**src/rtl/digit_serial_adder.sv**
```systemverilog
// digit_serial_adder: multi-cycle adder, DIGIT bits per clock, LSB digit first.
// Operands sit in shift registers and a registered carry links the digits.
// Optional build macro SERIAL_ADDER_SUB_EN adds a 'sub' port for a - b - c_in.
module digit_serial_adder #(
  parameter int WIDTH = 8,
  parameter int DIGIT = 1
) (
  input  logic             clk,
  input  logic             rst,
  input  logic             start,
  input  logic [WIDTH-1:0] a,
  input  logic [WIDTH-1:0] b,
  input  logic             c_in,
`ifdef SERIAL_ADDER_SUB_EN
  input  logic             sub,
`endif
  output logic             busy,
  output logic             done,
  output logic [WIDTH-1:0] sum,
  output logic             c_out
);

  localparam int NDIG = WIDTH / DIGIT;
  localparam int CW   = (NDIG > 1) ? $clog2(NDIG) : 1;

  if (WIDTH < 2 || DIGIT < 1 || DIGIT > WIDTH || (WIDTH % DIGIT) != 0) begin : g_bad_cfg
    $error("digit_serial_adder: illegal WIDTH/DIGIT combination");
  end

  typedef enum logic [1:0] {IDLE, RUN, DONE} state_t;

  state_t           state, state_nxt;
  logic [WIDTH-1:0] opa, opb, acc, acc_nxt;
  logic             carry;
  logic [CW-1:0]    cnt;
  logic [DIGIT:0]   dsum;
  logic [WIDTH-1:0] b_ld;
  logic             cin_ld;

  // Operand B / carry-in as loaded: inverted for subtraction (two's complement via ~b + ~c_in)
  always_comb begin
    b_ld   = b;
    cin_ld = c_in;
`ifdef SERIAL_ADDER_SUB_EN
    if (sub) begin
      b_ld   = ~b;
      cin_ld = ~c_in;
    end
`endif
  end

  // One digit of the addition: {carry, digit sum}
  always_comb begin
    dsum = {1'b0, opa[DIGIT-1:0]} + {1'b0, opb[DIGIT-1:0]} + {{DIGIT{1'b0}}, carry};
  end

  // New digit enters at the top of the accumulator; after NDIG shifts it is aligned
  if (DIGIT == WIDTH) begin : g_acc_full
    assign acc_nxt = dsum[DIGIT-1:0];
  end else begin : g_acc_shift
    assign acc_nxt = {dsum[DIGIT-1:0], acc[WIDTH-1:DIGIT]};
  end

  // Next-state and handshake outputs
  always_comb begin
    state_nxt = state;
    busy      = 1'b0;
    done      = 1'b0;
    case (state)
      IDLE: if (start) state_nxt = RUN;
      RUN: begin
        busy = 1'b1;
        if (cnt == '0) state_nxt = DONE;
      end
      DONE: begin
        busy      = 1'b1;
        done      = 1'b1;
        state_nxt = IDLE;
      end
      default: state_nxt = IDLE;
    endcase
  end

  // State register
  always_ff @(posedge clk or negedge rst) begin
    if (!rst) state <= IDLE;
    else      state <= state_nxt;
  end

  // Datapath: load on accepted start, one digit per RUN cycle. The result
  // registers are written on the last RUN edge so they are already valid
  // during the DONE cycle alongside the done pulse.
  always_ff @(posedge clk or negedge rst) begin
    if (!rst) begin
      opa   <= '0;
      opb   <= '0;
      acc   <= '0;
      carry <= 1'b0;
      cnt   <= '0;
      sum   <= '0;
      c_out <= 1'b0;
    end else begin
      case (state)
        IDLE: if (start) begin
          opa   <= a;
          opb   <= b_ld;
          carry <= cin_ld;
          cnt   <= CW'(NDIG - 1);
        end
        RUN: begin
          opa   <= opa >> DIGIT;
          opb   <= opb >> DIGIT;
          carry <= dsum[DIGIT];
          acc   <= acc_nxt;
          if (cnt == '0) begin
            sum   <= acc_nxt;
            c_out <= dsum[DIGIT];
          end else begin
            cnt <= cnt - 1'b1;
          end
        end
        default: ;
      endcase
    end
  end

endmodule
```
**config.mk**
```make
export PLATFORM = ihp-sg13g2
export DESIGN_NAME = digit_serial_adder
export DESIGN_NICKNAME = d
export VERILOG_FILES = /design/src/rtl/digit_serial_adder.sv
export SDC_FILE = /design/constraint.sdc
export NUM_CORES = 1
export LEC_CHECK = 0
export ABC_CLOCK_PERIOD_IN_PS = 2300
export BUFFER_PORTS_ARGS = -buffer_cell sg13g2_buf_4
export CORE_MARGIN = 22
export CORE_UTILIZATION = 26
export CTS_CLUSTER_DIAMETER = 80
export DETAILED_ROUTE_END_ITERATION = 7
export GPL_ROUTABILITY_DRIVEN = 0
export SYNTH_ARGS = -nofsm -noshare
export SYNTH_HDL_FRONTEND = slang
export SYNTH_SLANG_ARGS = --single-unit
export TNS_END_PERCENT = 50
```
**constraint.sdc**
```tcl
create_clock -name clk -period 2.3 [get_ports clk]
set_clock_uncertainty 0.2 [all_clocks]
set_input_delay 0 -clock clk [delete_from_list [all_inputs] [get_ports clk]]
set_output_delay 0 -clock clk [all_outputs]
set_load 0.01 [all_outputs]
```
After elaboration in Yosys (flattened, before gate mapping) --
Cells that the tools add are included.
Cells by class: add/sub/neg operators 3, reductions and logical operators 8, multiplexer cells 14, equality and inequality tests 5
Operators by type and width (number):
- 8-bit case mux with 2 select lines | 2
- 8-bit 2-to-1 mux | 2
- 3-bit 2-to-1 mux | 2
- 2-bit inequality test (second input constant) | 3
- 3-bit case mux with 2 select lines | 1
- 2-bit AND reduction | 3
- 2-bit 2-to-1 mux | 2
- 2-bit case mux with 2 select lines | 1
- 3-bit logical NOT | 1
- 1-bit 2-to-1 mux | 3
- 3-bit AND reduction | 1
- 3-bit by 1-bit subtractor with 3-bit output (second input constant) | 1
- 1-bit by 1-bit adder with 2-bit output | 1
- 2-bit by 1-bit adder with 2-bit output | 1
- 2-bit by 1-bit equality test with 1-bit output (second input constant) | 1
- 2-bit equality test (second input constant) | 1
- 2-bit logical NOT | 1
- 1-bit case mux with 2 select lines | 1
- 2-bit nonzero test | 1
- 2-bit OR reduction | 1
Storage, ports and cells: bits of input ports 20, bits in registers 39

Depth between registers and ports, before layout --
Gate-level depths: netlist of the first run.
word-level depth 3, mapped depth 7

Least setup slack after synthesis of the first run --
No wires, ideal clock.
path kind register to register, start point register state[1], end point register sum[7], clock period less this slack 1.165 ns, path buffers 3, data required time 1.978 ns, setup slack 1.135 ns, arrival time 0.843 ns, stages on the path, launching flop included 8, path through dfrbpq_1 > buf_8 > nand2b_1 > buf_4 > or3_1 > buf_4 > inv_8 > mux2_1
On the way: word-level cells in the longest chain between the ends 2
RTL lines:
- start: declaration | RTL line 32 | state_t state, state_nxt;
- start signal: assignment | RTL line 87 | else state <= state_nxt;
- 2-bit by 1-bit equality test with 1-bit output | RTL line 103 | case (state)
- 2-bit AND reduction (no line)
- end signal: assignment | RTL line 116 | sum <= acc_nxt;
- end: declaration | RTL line 19 | output logic [WIDTH-1:0] sum,
Every way passes these cells. A chain may end at the register's enable or synchronous reset.

Worst setup path after layout of the first run --
start point register state[1], end point register opb[7]
On the way: word-level cells in the longest chain between the ends 3
RTL lines:
- 2-bit by 1-bit equality test with 1-bit output / 2-bit logical NOT (equally long branches) | RTL line 103
- 2-bit nonzero test (no line) / 2-bit inequality test (equally long branches)
- 2-bit AND reduction (no line)
- end signal: assignment | RTL line 106 | opb <= b_ld;
- end signal: assignment | RTL line 112 | opb <= opb >> DIGIT;
- end: declaration | RTL line 33 | logic [WIDTH-1:0] opa, opb, acc, acc_nxt;
Parallel ways exist; a longest one is shown, timed or not.

==> impl_summary.log, run 1 <==
INFO  metric status = complete, no violations
INFO  metric hpwl = 3.63 mm
INFO  metric slew_headroom = 87.6%
INFO  metric dr_wl_metal4 = 11 um
INFO  metric die_h = 153 um
INFO  metric routed_length_on_metal3 = 2.29 mm
INFO  metric mostFrequentLayoutCells = 46 x sg13g2_mux2_1, 39 x sg13g2_buf_4, 38 x sg13g2_dfrbpq_1
INFO  metric drt-vias-per-instance = 5.52
INFO  metric layout.nets = 210
INFO  metric timing.hold.worst.class = flip-flop to flip-flop
INFO  metric io_buffers = 30
INFO  metric critical_path_class = flip-flop to flip-flop
INFO  metric timing.final.hold_violations = 0
INFO  metric vias_after_detailed_routing = 1049
INFO  metric firstDrtPassIters = 4
INFO  metric path_clk_slew = 0.04 ns
INFO  metric timing.final.crit_period = 1.49 ns
INFO  metric report.final.setup_viol = 0
INFO  metric wl_per_cell = 25.1 um
INFO  metric start_util = 26.9%
INFO  metric worst_pin_slew = 0.311 ns
INFO  metric grt_setup_unrepaired = false
INFO  metric mappedNetlistNets = 144
INFO  metric ctsHtreeMaxLevel = 3
INFO  metric grt_remaining_overflow = 0
INFO  metric grt_pass1_vias = 1202
INFO  metric layout.filler_cells = 724
INFO  metric seq_area = 1860 um^2
INFO  metric post_dp_cell_area = 3520 um^2
INFO  metric cts_max_path_buffers = 2
INFO  metric synth.avg_cell_area = 25.1 um^2
INFO  metric timing.hold.worst_path_depth = 2
INFO  metric max_freq = 671 MHz
INFO  metric antenna_found_initial = 0
INFO  metric power.leakage = 501 nW
INFO  metric synth.cell_area = 3110 um^2
INFO  metric maximum_number_of_pins_on_one_net_before_global_route_repair = 9
INFO  metric placementRows = 28
INFO  metric reg2regPathDepth = 5
INFO  metric grt_first_pass_wirelength = 7.67 mm
INFO  metric endpoint_kind = flip-flop
INFO  metric area_growth_syn_to_layout = 29.0%
INFO  metric diodes = 0
INFO  metric critical_path_required = 2.19 ns
INFO  metric postRouteAntennaNets = 0
INFO  metric postSynthCellCount = 124
INFO  metric placeableCoreArea = 11500 um^2
INFO  metric cts_sinks = 38
INFO  metric critical_path_startpoint_category = flip-flop
INFO  metric post_synth_num_cell_types = 19
INFO  metric cts_resized = 0
INFO  metric seq_area_frac_synth = 59.9%
INFO  metric drive_above_1_share = 21.1%
INFO  metric clock_latency_late_sink = 0.22 ns
INFO  metric die_ar = 23500 um^2
INFO  metric floorplan_die_width = 153 um
INFO  metric layout_worst_path_cycle_share = 64.8%
INFO  metric drc = 0
INFO  metric drv_cap = 0
INFO  metric cts-root-buf = sg13g2_buf_4
INFO  metric number_of_max_fanout_violations_in_the_final_report = 0
INFO  metric worst-endpoint-arrival = 1.39 ns
INFO  metric floorplan.io_pins = 31
INFO  metric wl_metal2 = 2.46 mm
INFO  metric power_per_cell_area = 628 nW/um^2
INFO  metric multiInputGateArea = 1120 um^2
INFO  metric ys_warn_count = 1
INFO  metric ir_drop = 5.65 mV
INFO  metric taps = 0
INFO  metric cts-buffers-inserted = 9
INFO  metric final_area = 4010 um^2
INFO  metric drtIter0Drc = 18
INFO  metric groute.usage.overall = 3.02%
INFO  metric cts_tree = built
INFO  metric total_neg_setup_slack = 0 ns
INFO  metric mostFrequentLayoutCell = sg13g2_mux2_1
INFO  metric report.final.slew_viol_count = 0
INFO  metric totalWireLength = 4.76 mm
INFO  metric yosys_register_bits = 38
INFO  metric worst-path-max-fanout = 6
cell type report:
cell class	count	share of cell area [%]
repair buffers	62	21.4
clock buffers	9	3.26
inverters	3	0.725
flip-flops and latches	38	46.5
clock inverters	2	0.272
multi-input cells	76	27.9
state kept, by name, summed over array words and instances, names as in the netlist:
| signal | count |
|---|---|
| carry | 1 |
| sum | 8 |
| opb | 8 |
| acc | 7 |
| state | 2 |
| opa | 8 |
| cnt | 3 |
| c_out | 1 |
timing repair:
item,4_1_cts,5_1_grt
hold endpoints to repair,24,0
hold buffers,21,0
setup buffers,0,0
power breakdown:
group          internal (mW)  switching, mW  total [mW]
Sequential              1.33          0.128        1.46
Combinational          0.513          0.259       0.773
Clock                  0.146          0.138       0.284
Total                   1.99          0.526        2.52
final timing paths:
path	start	to	slack, ns
min in group asynchronous	rst	opa[5]$_DFFE_PN0P_	0.14
min reg2reg	cnt[1]$_DFFE_PN0P_	cnt[1]$_DFFE_PN0P_	0.11
min	cnt[1]$_DFFE_PN0P_	cnt[1]$_DFFE_PN0P_	0.11
max reg2reg	state[1]$_DFFE_PN0P_	opb[7]$_DFFE_PN0P_	0.81
max in group asynchronous	rst	sum[7]$_DFFE_PN0P_	1.21
max	state[1]$_DFFE_PN0P_	opb[7]$_DFFE_PN0P_	0.81
worst max-delay path, cell delays in order, from the launching register on:
cell and delay, ns:
sg13g2_dfrbpq_1 0.21, sg13g2_buf_1 0.11, sg13g2_nor2b_1 0.23, sg13g2_a22oi_1 0.11
sg13g2_dlygate4sd3_1 0.42, sg13g2_o21ai_1 0.08
cell usage after synthesis:
library cell | number | area [um^2]
sg13g2_a22oi_1 | 3 | 32.5
sg13g2_or3_1 | 2 | 25.4
sg13g2_buf_8 | 1 | 23.6
sg13g2_xnor2_1 | 2 | 29.0
sg13g2_and2_1 | 1 | 9.07
sg13g2_dfrbpq_1 | 38 | 1860
sg13g2_o21ai_1 | 6 | 54.4
sg13g2_nor2b_1 | 2 | 18.1
sg13g2_mux2_1 | 46 | 835
sg13g2_nand2_1 | 4 | 29.0
sg13g2_nor3_1 | 1 | 9.07
sg13g2_nor2_1 | 4 | 29.0
sg13g2_buf_2 | 2 | 18.1
sg13g2_inv_8 | 1 | 18.1
sg13g2_inv_1 | 2 | 10.9
sg13g2_or2_1 | 1 | 9.07
sg13g2_nand2b_1 | 2 | 18.1
sg13g2_a21oi_1 | 2 | 18.1
sg13g2_buf_4 | 4 | 58.1
through the flow:
stage	power (mW)	hold WS (ns)	worst slack, ns	utilization, %	std cells
3_5_place_dp	2.24	-0.00996	0.806	30.5	158
4_1_cts	2.55	0.111	0.797	34.7	190
6_report	2.52	0.110	0.809	34.7	190
2_1_floorplan	2.02	-0.103	1.14	-	124
3_3_place_gp	2.23	-0.00849	0.855	30.5	158
5_1_grt	2.65	0.121	0.709	34.7	190
routing by layer:
metal | track usage (%) | share of wire (%) | vias to the layer above
Metal1 | - | - | 602
Metal2 | 6.90 | 52 | 445
Metal3 | 5.34 | 48 | 2
Metal4 | 0 | 0.23 | 0
Metal5 | 0 | 0 | -
cell families after synthesis:
family                    count (synthesis)  share of synthesized area (%)
DFF                                      38                           59.9
muxes                                    46                           26.9
and+or+nand+nor                          17                           4.73
AOI/OAI and AO/OA                        11                           3.38
buffers and inverters                    10                           4.15
xor gates and xnor gates                  2                          0.935
No activity file was read; power rests on OpenSTA's default activity.
==> run 2: changes to the inputs <==
--- a/config.mk
+++ b/config.mk
@@ -5,7 +5,7 @@
 export SDC_FILE = /design/constraint.sdc
 export NUM_CORES = 1
 export LEC_CHECK = 0
-export ABC_CLOCK_PERIOD_IN_PS = 2300
+export ABC_CLOCK_PERIOD_IN_PS = 1500
 export BUFFER_PORTS_ARGS = -buffer_cell sg13g2_buf_4
 export CORE_MARGIN = 22
 export CORE_UTILIZATION = 26
==> constraint.sdc (replaced) <==
create_clock -name clk -period 1.5 [get_ports clk]
set_clock_uncertainty 0.2 [all_clocks]
set_input_delay 0 -clock clk [delete_from_list [all_inputs] [get_ports clk]]
set_output_delay 0 -clock clk [all_outputs]
set_load 0.01 [all_outputs]
==> run 2 against run 1 <==
Effect of this change:
- global-route usage up 0.18 points
- critical path depth is 1 lower
- highest routed layer unchanged
- largest cell class unchanged
- via count is 0.57% higher
==> impl_summary.log, run 2 (synthesized netlist as in run 1, its figures left out) <==
INFO  metric layout_worst_path_cycle_share = 86.3% (was 64.8%)
INFO  metric mostFrequentLayoutCells = 46 x sg13g2_mux2_1, 39 x sg13g2_buf_4, 38 x sg13g2_dfrbpq_1 (unchanged)
INFO  metric report.final.setup_viol = 0 (unchanged)
INFO  metric seq_area = 1860 um^2 (unchanged)
INFO  metric timing.final.hold_violations = 0 (unchanged)
INFO  metric groute.usage.overall = 3.20% (was 3.02%)
INFO  metric holdWs = 0.100 ns (was 0.110 ns)
INFO  metric start_util = 26.9% (unchanged)
INFO  metric cp_slowest_cell = sg13g2_or3_1 (was sg13g2_dlygate4sd3_1)
INFO  metric ctsHtreeMaxLevel = 3 (unchanged)
INFO  metric worst_path_cell_chain = nand2b_1, or3_1, inv_8, mux2_1 (was buf_1, nor2b_1, a22oi_1, dlygate4sd3_1, o21ai_1)
INFO  metric slew_headroom = 88.6% (was 87.6%)
INFO  metric io_buffers = 30 (unchanged)
INFO  metric vias_after_detailed_routing = 1055 (was 1049)
INFO  metric floorplan.io_pins = 31 (unchanged)
INFO  metric drtIter0Drc = 23 (was 18)
INFO  metric taps = 0 (unchanged)
INFO  metric placementRows = 28 (unchanged)
INFO  metric cts-buffers-inserted = 9 (unchanged)
INFO  metric r2r_setup_slk = 0.21 ns (was 0.81 ns)
INFO  metric power.share.combinational = 30.7% (about the same)
INFO  metric endpoint_kind = flip-flop (unchanged)
INFO  metric drc = 0 (unchanged)
INFO  metric power_per_cell_area = 968 nW/um^2 (was 628 nW/um^2)
INFO  metric fin_util = 34.6% (was 34.7%)
INFO  metric critical_path_startpoint_category = flip-flop (unchanged)
INFO  metric layout_top_registers = opa x8, opb x8, sum x8 (unchanged)
INFO  metric cts_max_path_buffers = 2 (unchanged)
INFO  metric wl_per_cell = 25.8 um (was 25.1 um)
INFO  metric power.leakage = 500 nW (was 501 nW)
INFO  metric multiInputGateArea = 1120 um^2 (unchanged)
INFO  metric status = complete, no violations (unchanged)
INFO  metric firstDrtPassIters = 4 (unchanged)
INFO  metric seqPwrFrac = 57.8% (was 58.0%)
INFO  metric grt_remaining_overflow = 0 (unchanged)
INFO  metric drive_above_1_share = 20.9% (was 21.1%)
INFO  metric cts_tree = built (unchanged)
INFO  metric worst_pin_slew = 0.286 ns (was 0.311 ns)
INFO  metric power.clock.fraction = 11.5% (was 11.3%)
INFO  metric diodes = 0 (unchanged)
INFO  metric maximum_number_of_pins_on_one_net_before_global_route_repair = 9 (unchanged)
INFO  metric timing.hold.worst.class = flip-flop to flip-flop (unchanged)
INFO  metric grt_setup_unrepaired = false (unchanged)
INFO  metric drt-vias-per-instance = 5.52 (about the same)
INFO  metric cts_resized = 0 (unchanged)
INFO  metric path_clk_slew = 0.04 ns (about the same)
INFO  metric postRouteAntennaNets = 0 (unchanged)
INFO  metric antenna_found_initial = 0 (unchanged)
INFO  metric power.switching_fraction = 21.2% (was 20.9%)
INFO  metric cts_sinks = 38 (unchanged)
INFO  metric max_freq = 772 MHz (was 671 MHz)
INFO  metric power.switching = 821 uW (was 526 uW)
INFO  metric grt_first_pass_wirelength = 7.98 mm (was 7.67 mm)
INFO  metric drv_cap = 0 (unchanged)
INFO  metric die_ar = 23500 um^2 (unchanged)
INFO  metric number_of_max_fanout_violations_in_the_final_report = 0 (unchanged)
INFO  metric layout.nets = 211 (was 210)
INFO  metric pre_cts_ws = 0.209 ns (was 0.806 ns)
INFO  metric ir_drop = 7.22 mV (was 5.65 mV)
INFO  metric report.final.slew_viol_count = 0 (unchanged)
INFO  metric totalWireLength = 4.93 mm (was 4.76 mm)
INFO  metric grt_pass1_vias = 1243 (was 1202)
INFO  metric worst-path-max-fanout = 8 (was 6)
INFO  metric floorplan_die_width = 153 um (unchanged)
INFO  metric cts-root-buf = sg13g2_buf_4 (unchanged)
INFO  metric critical_path_required = 1.41 ns (was 2.19 ns)
INFO  metric area_growth_syn_to_layout = 28.6% (was 29.0%)
INFO  metric crit_path_largest_cell_delay = 0.35 ns (was 0.42 ns)
INFO  metric fin_ws = 0.205 ns (was 0.809 ns)
INFO  metric cell_internal_pwr = 3.05 mW (was 1.99 mW)
INFO  metric worst-endpoint-arrival = 1.21 ns (was 1.39 ns)
INFO  metric timing.final.crit_period = 1.29 ns (was 1.49 ns)
INFO  metric fin_total_pwr = 3.87 mW (was 2.52 mW)
INFO  metric total_neg_setup_slack = 0 ns (unchanged)
INFO  metric critical_path_class = flip-flop to flip-flop (unchanged)
INFO  metric hpwl = 3.81 mm (was 3.63 mm)
INFO  metric die_h = 153 um (unchanged)
INFO  metric placeableCoreArea = 11500 um^2 (unchanged)
INFO  metric layout.filler_cells = 732 (was 724)
INFO  metric mostFrequentLayoutCell = sg13g2_mux2_1 (unchanged)
INFO  metric clock_latency_late_sink = 0.23 ns (was 0.22 ns)
## run 2: cell count changes in the layout (fill, tap and decap cells not counted)
| cell | change |
|---|---|
| sg13g2_dlygate4sd3_1 | -2 |
| sg13g2_buf_1 | +3 |
## run 2: cell type report
cell class	count	share of cell area (%)
flip-flops and latches	38	46.6
multi-input cells	76	27.9
clock buffers	9	3.27
clock inverters	2	0.272
repair buffers	63	21.2
inverters	3	0.727
## run 2: routing by layer
metal | vias up | global-route usage (%) | routed length, um
Metal1 | 604 | - | -
Metal2 | 447 | 7.56 | 2600
Metal4 | 0 | 0 | 33
Metal3 | 4 | 5.46 | 2290
Metal5 | - | 0 | 0
## run 2: repair_timing
| item | 4_1_cts | 5_1_grt |
|---|---|---|
| endpoints found under the hold margin | 25 | 0 |
| hold buffers | 19 | 0 |
| setup buffers | 0 | 0 |
## run 2: stage by stage
stage          cells  instance area [um^2]
6_report         191                  4000
5_1_grt          191                  4000
4_1_cts          191                  4000
3_5_place_dp     161                  3540
3_3_place_gp     161                  3540
2_1_floorplan    124                  3110
## run 2: final timing paths
path	to	startpoint	cells after the start
worst min-delay path	state[0]$_DFFE_PN0P_	state[1]$_DFFE_PN0P_	1
worst max register to register	sum[7]$_DFFE_PN0P_	state[0]$_DFFE_PN0P_	4
min in group asynchronous	opa[5]$_DFFE_PN0P_	rst	2
worst min register to register	state[0]$_DFFE_PN0P_	state[1]$_DFFE_PN0P_	1
max in group asynchronous	sum[0]$_DFFE_PN0P_	rst	4
worst max-delay path	sum[7]$_DFFE_PN0P_	state[0]$_DFFE_PN0P_	4
## run 2: critical path, delay by kind of cell, from the launching register on
kind                   cells  cell delay [ns]
and+or+nand+nor            2             0.52
buffers and inverters      1             0.06
DFF                        1             0.25
muxes                      1             0.15
## run 2: power by group through the flow
| stage | Sequential [mW] | Clock, mW | Combinational, mW |
|---|---|---|---|
| 2_1_floorplan | 2.22 | 0 | 0.882 |
| 3_3_place_gp | 2.26 | 0 | 1.16 |
| 3_5_place_dp | 2.27 | 0 | 1.17 |
| 4_1_cts | 2.25 | 0.461 | 1.21 |
| 5_1_grt | 2.29 | 0.500 | 1.29 |
| 6_report | 2.24 | 0.445 | 1.19 |
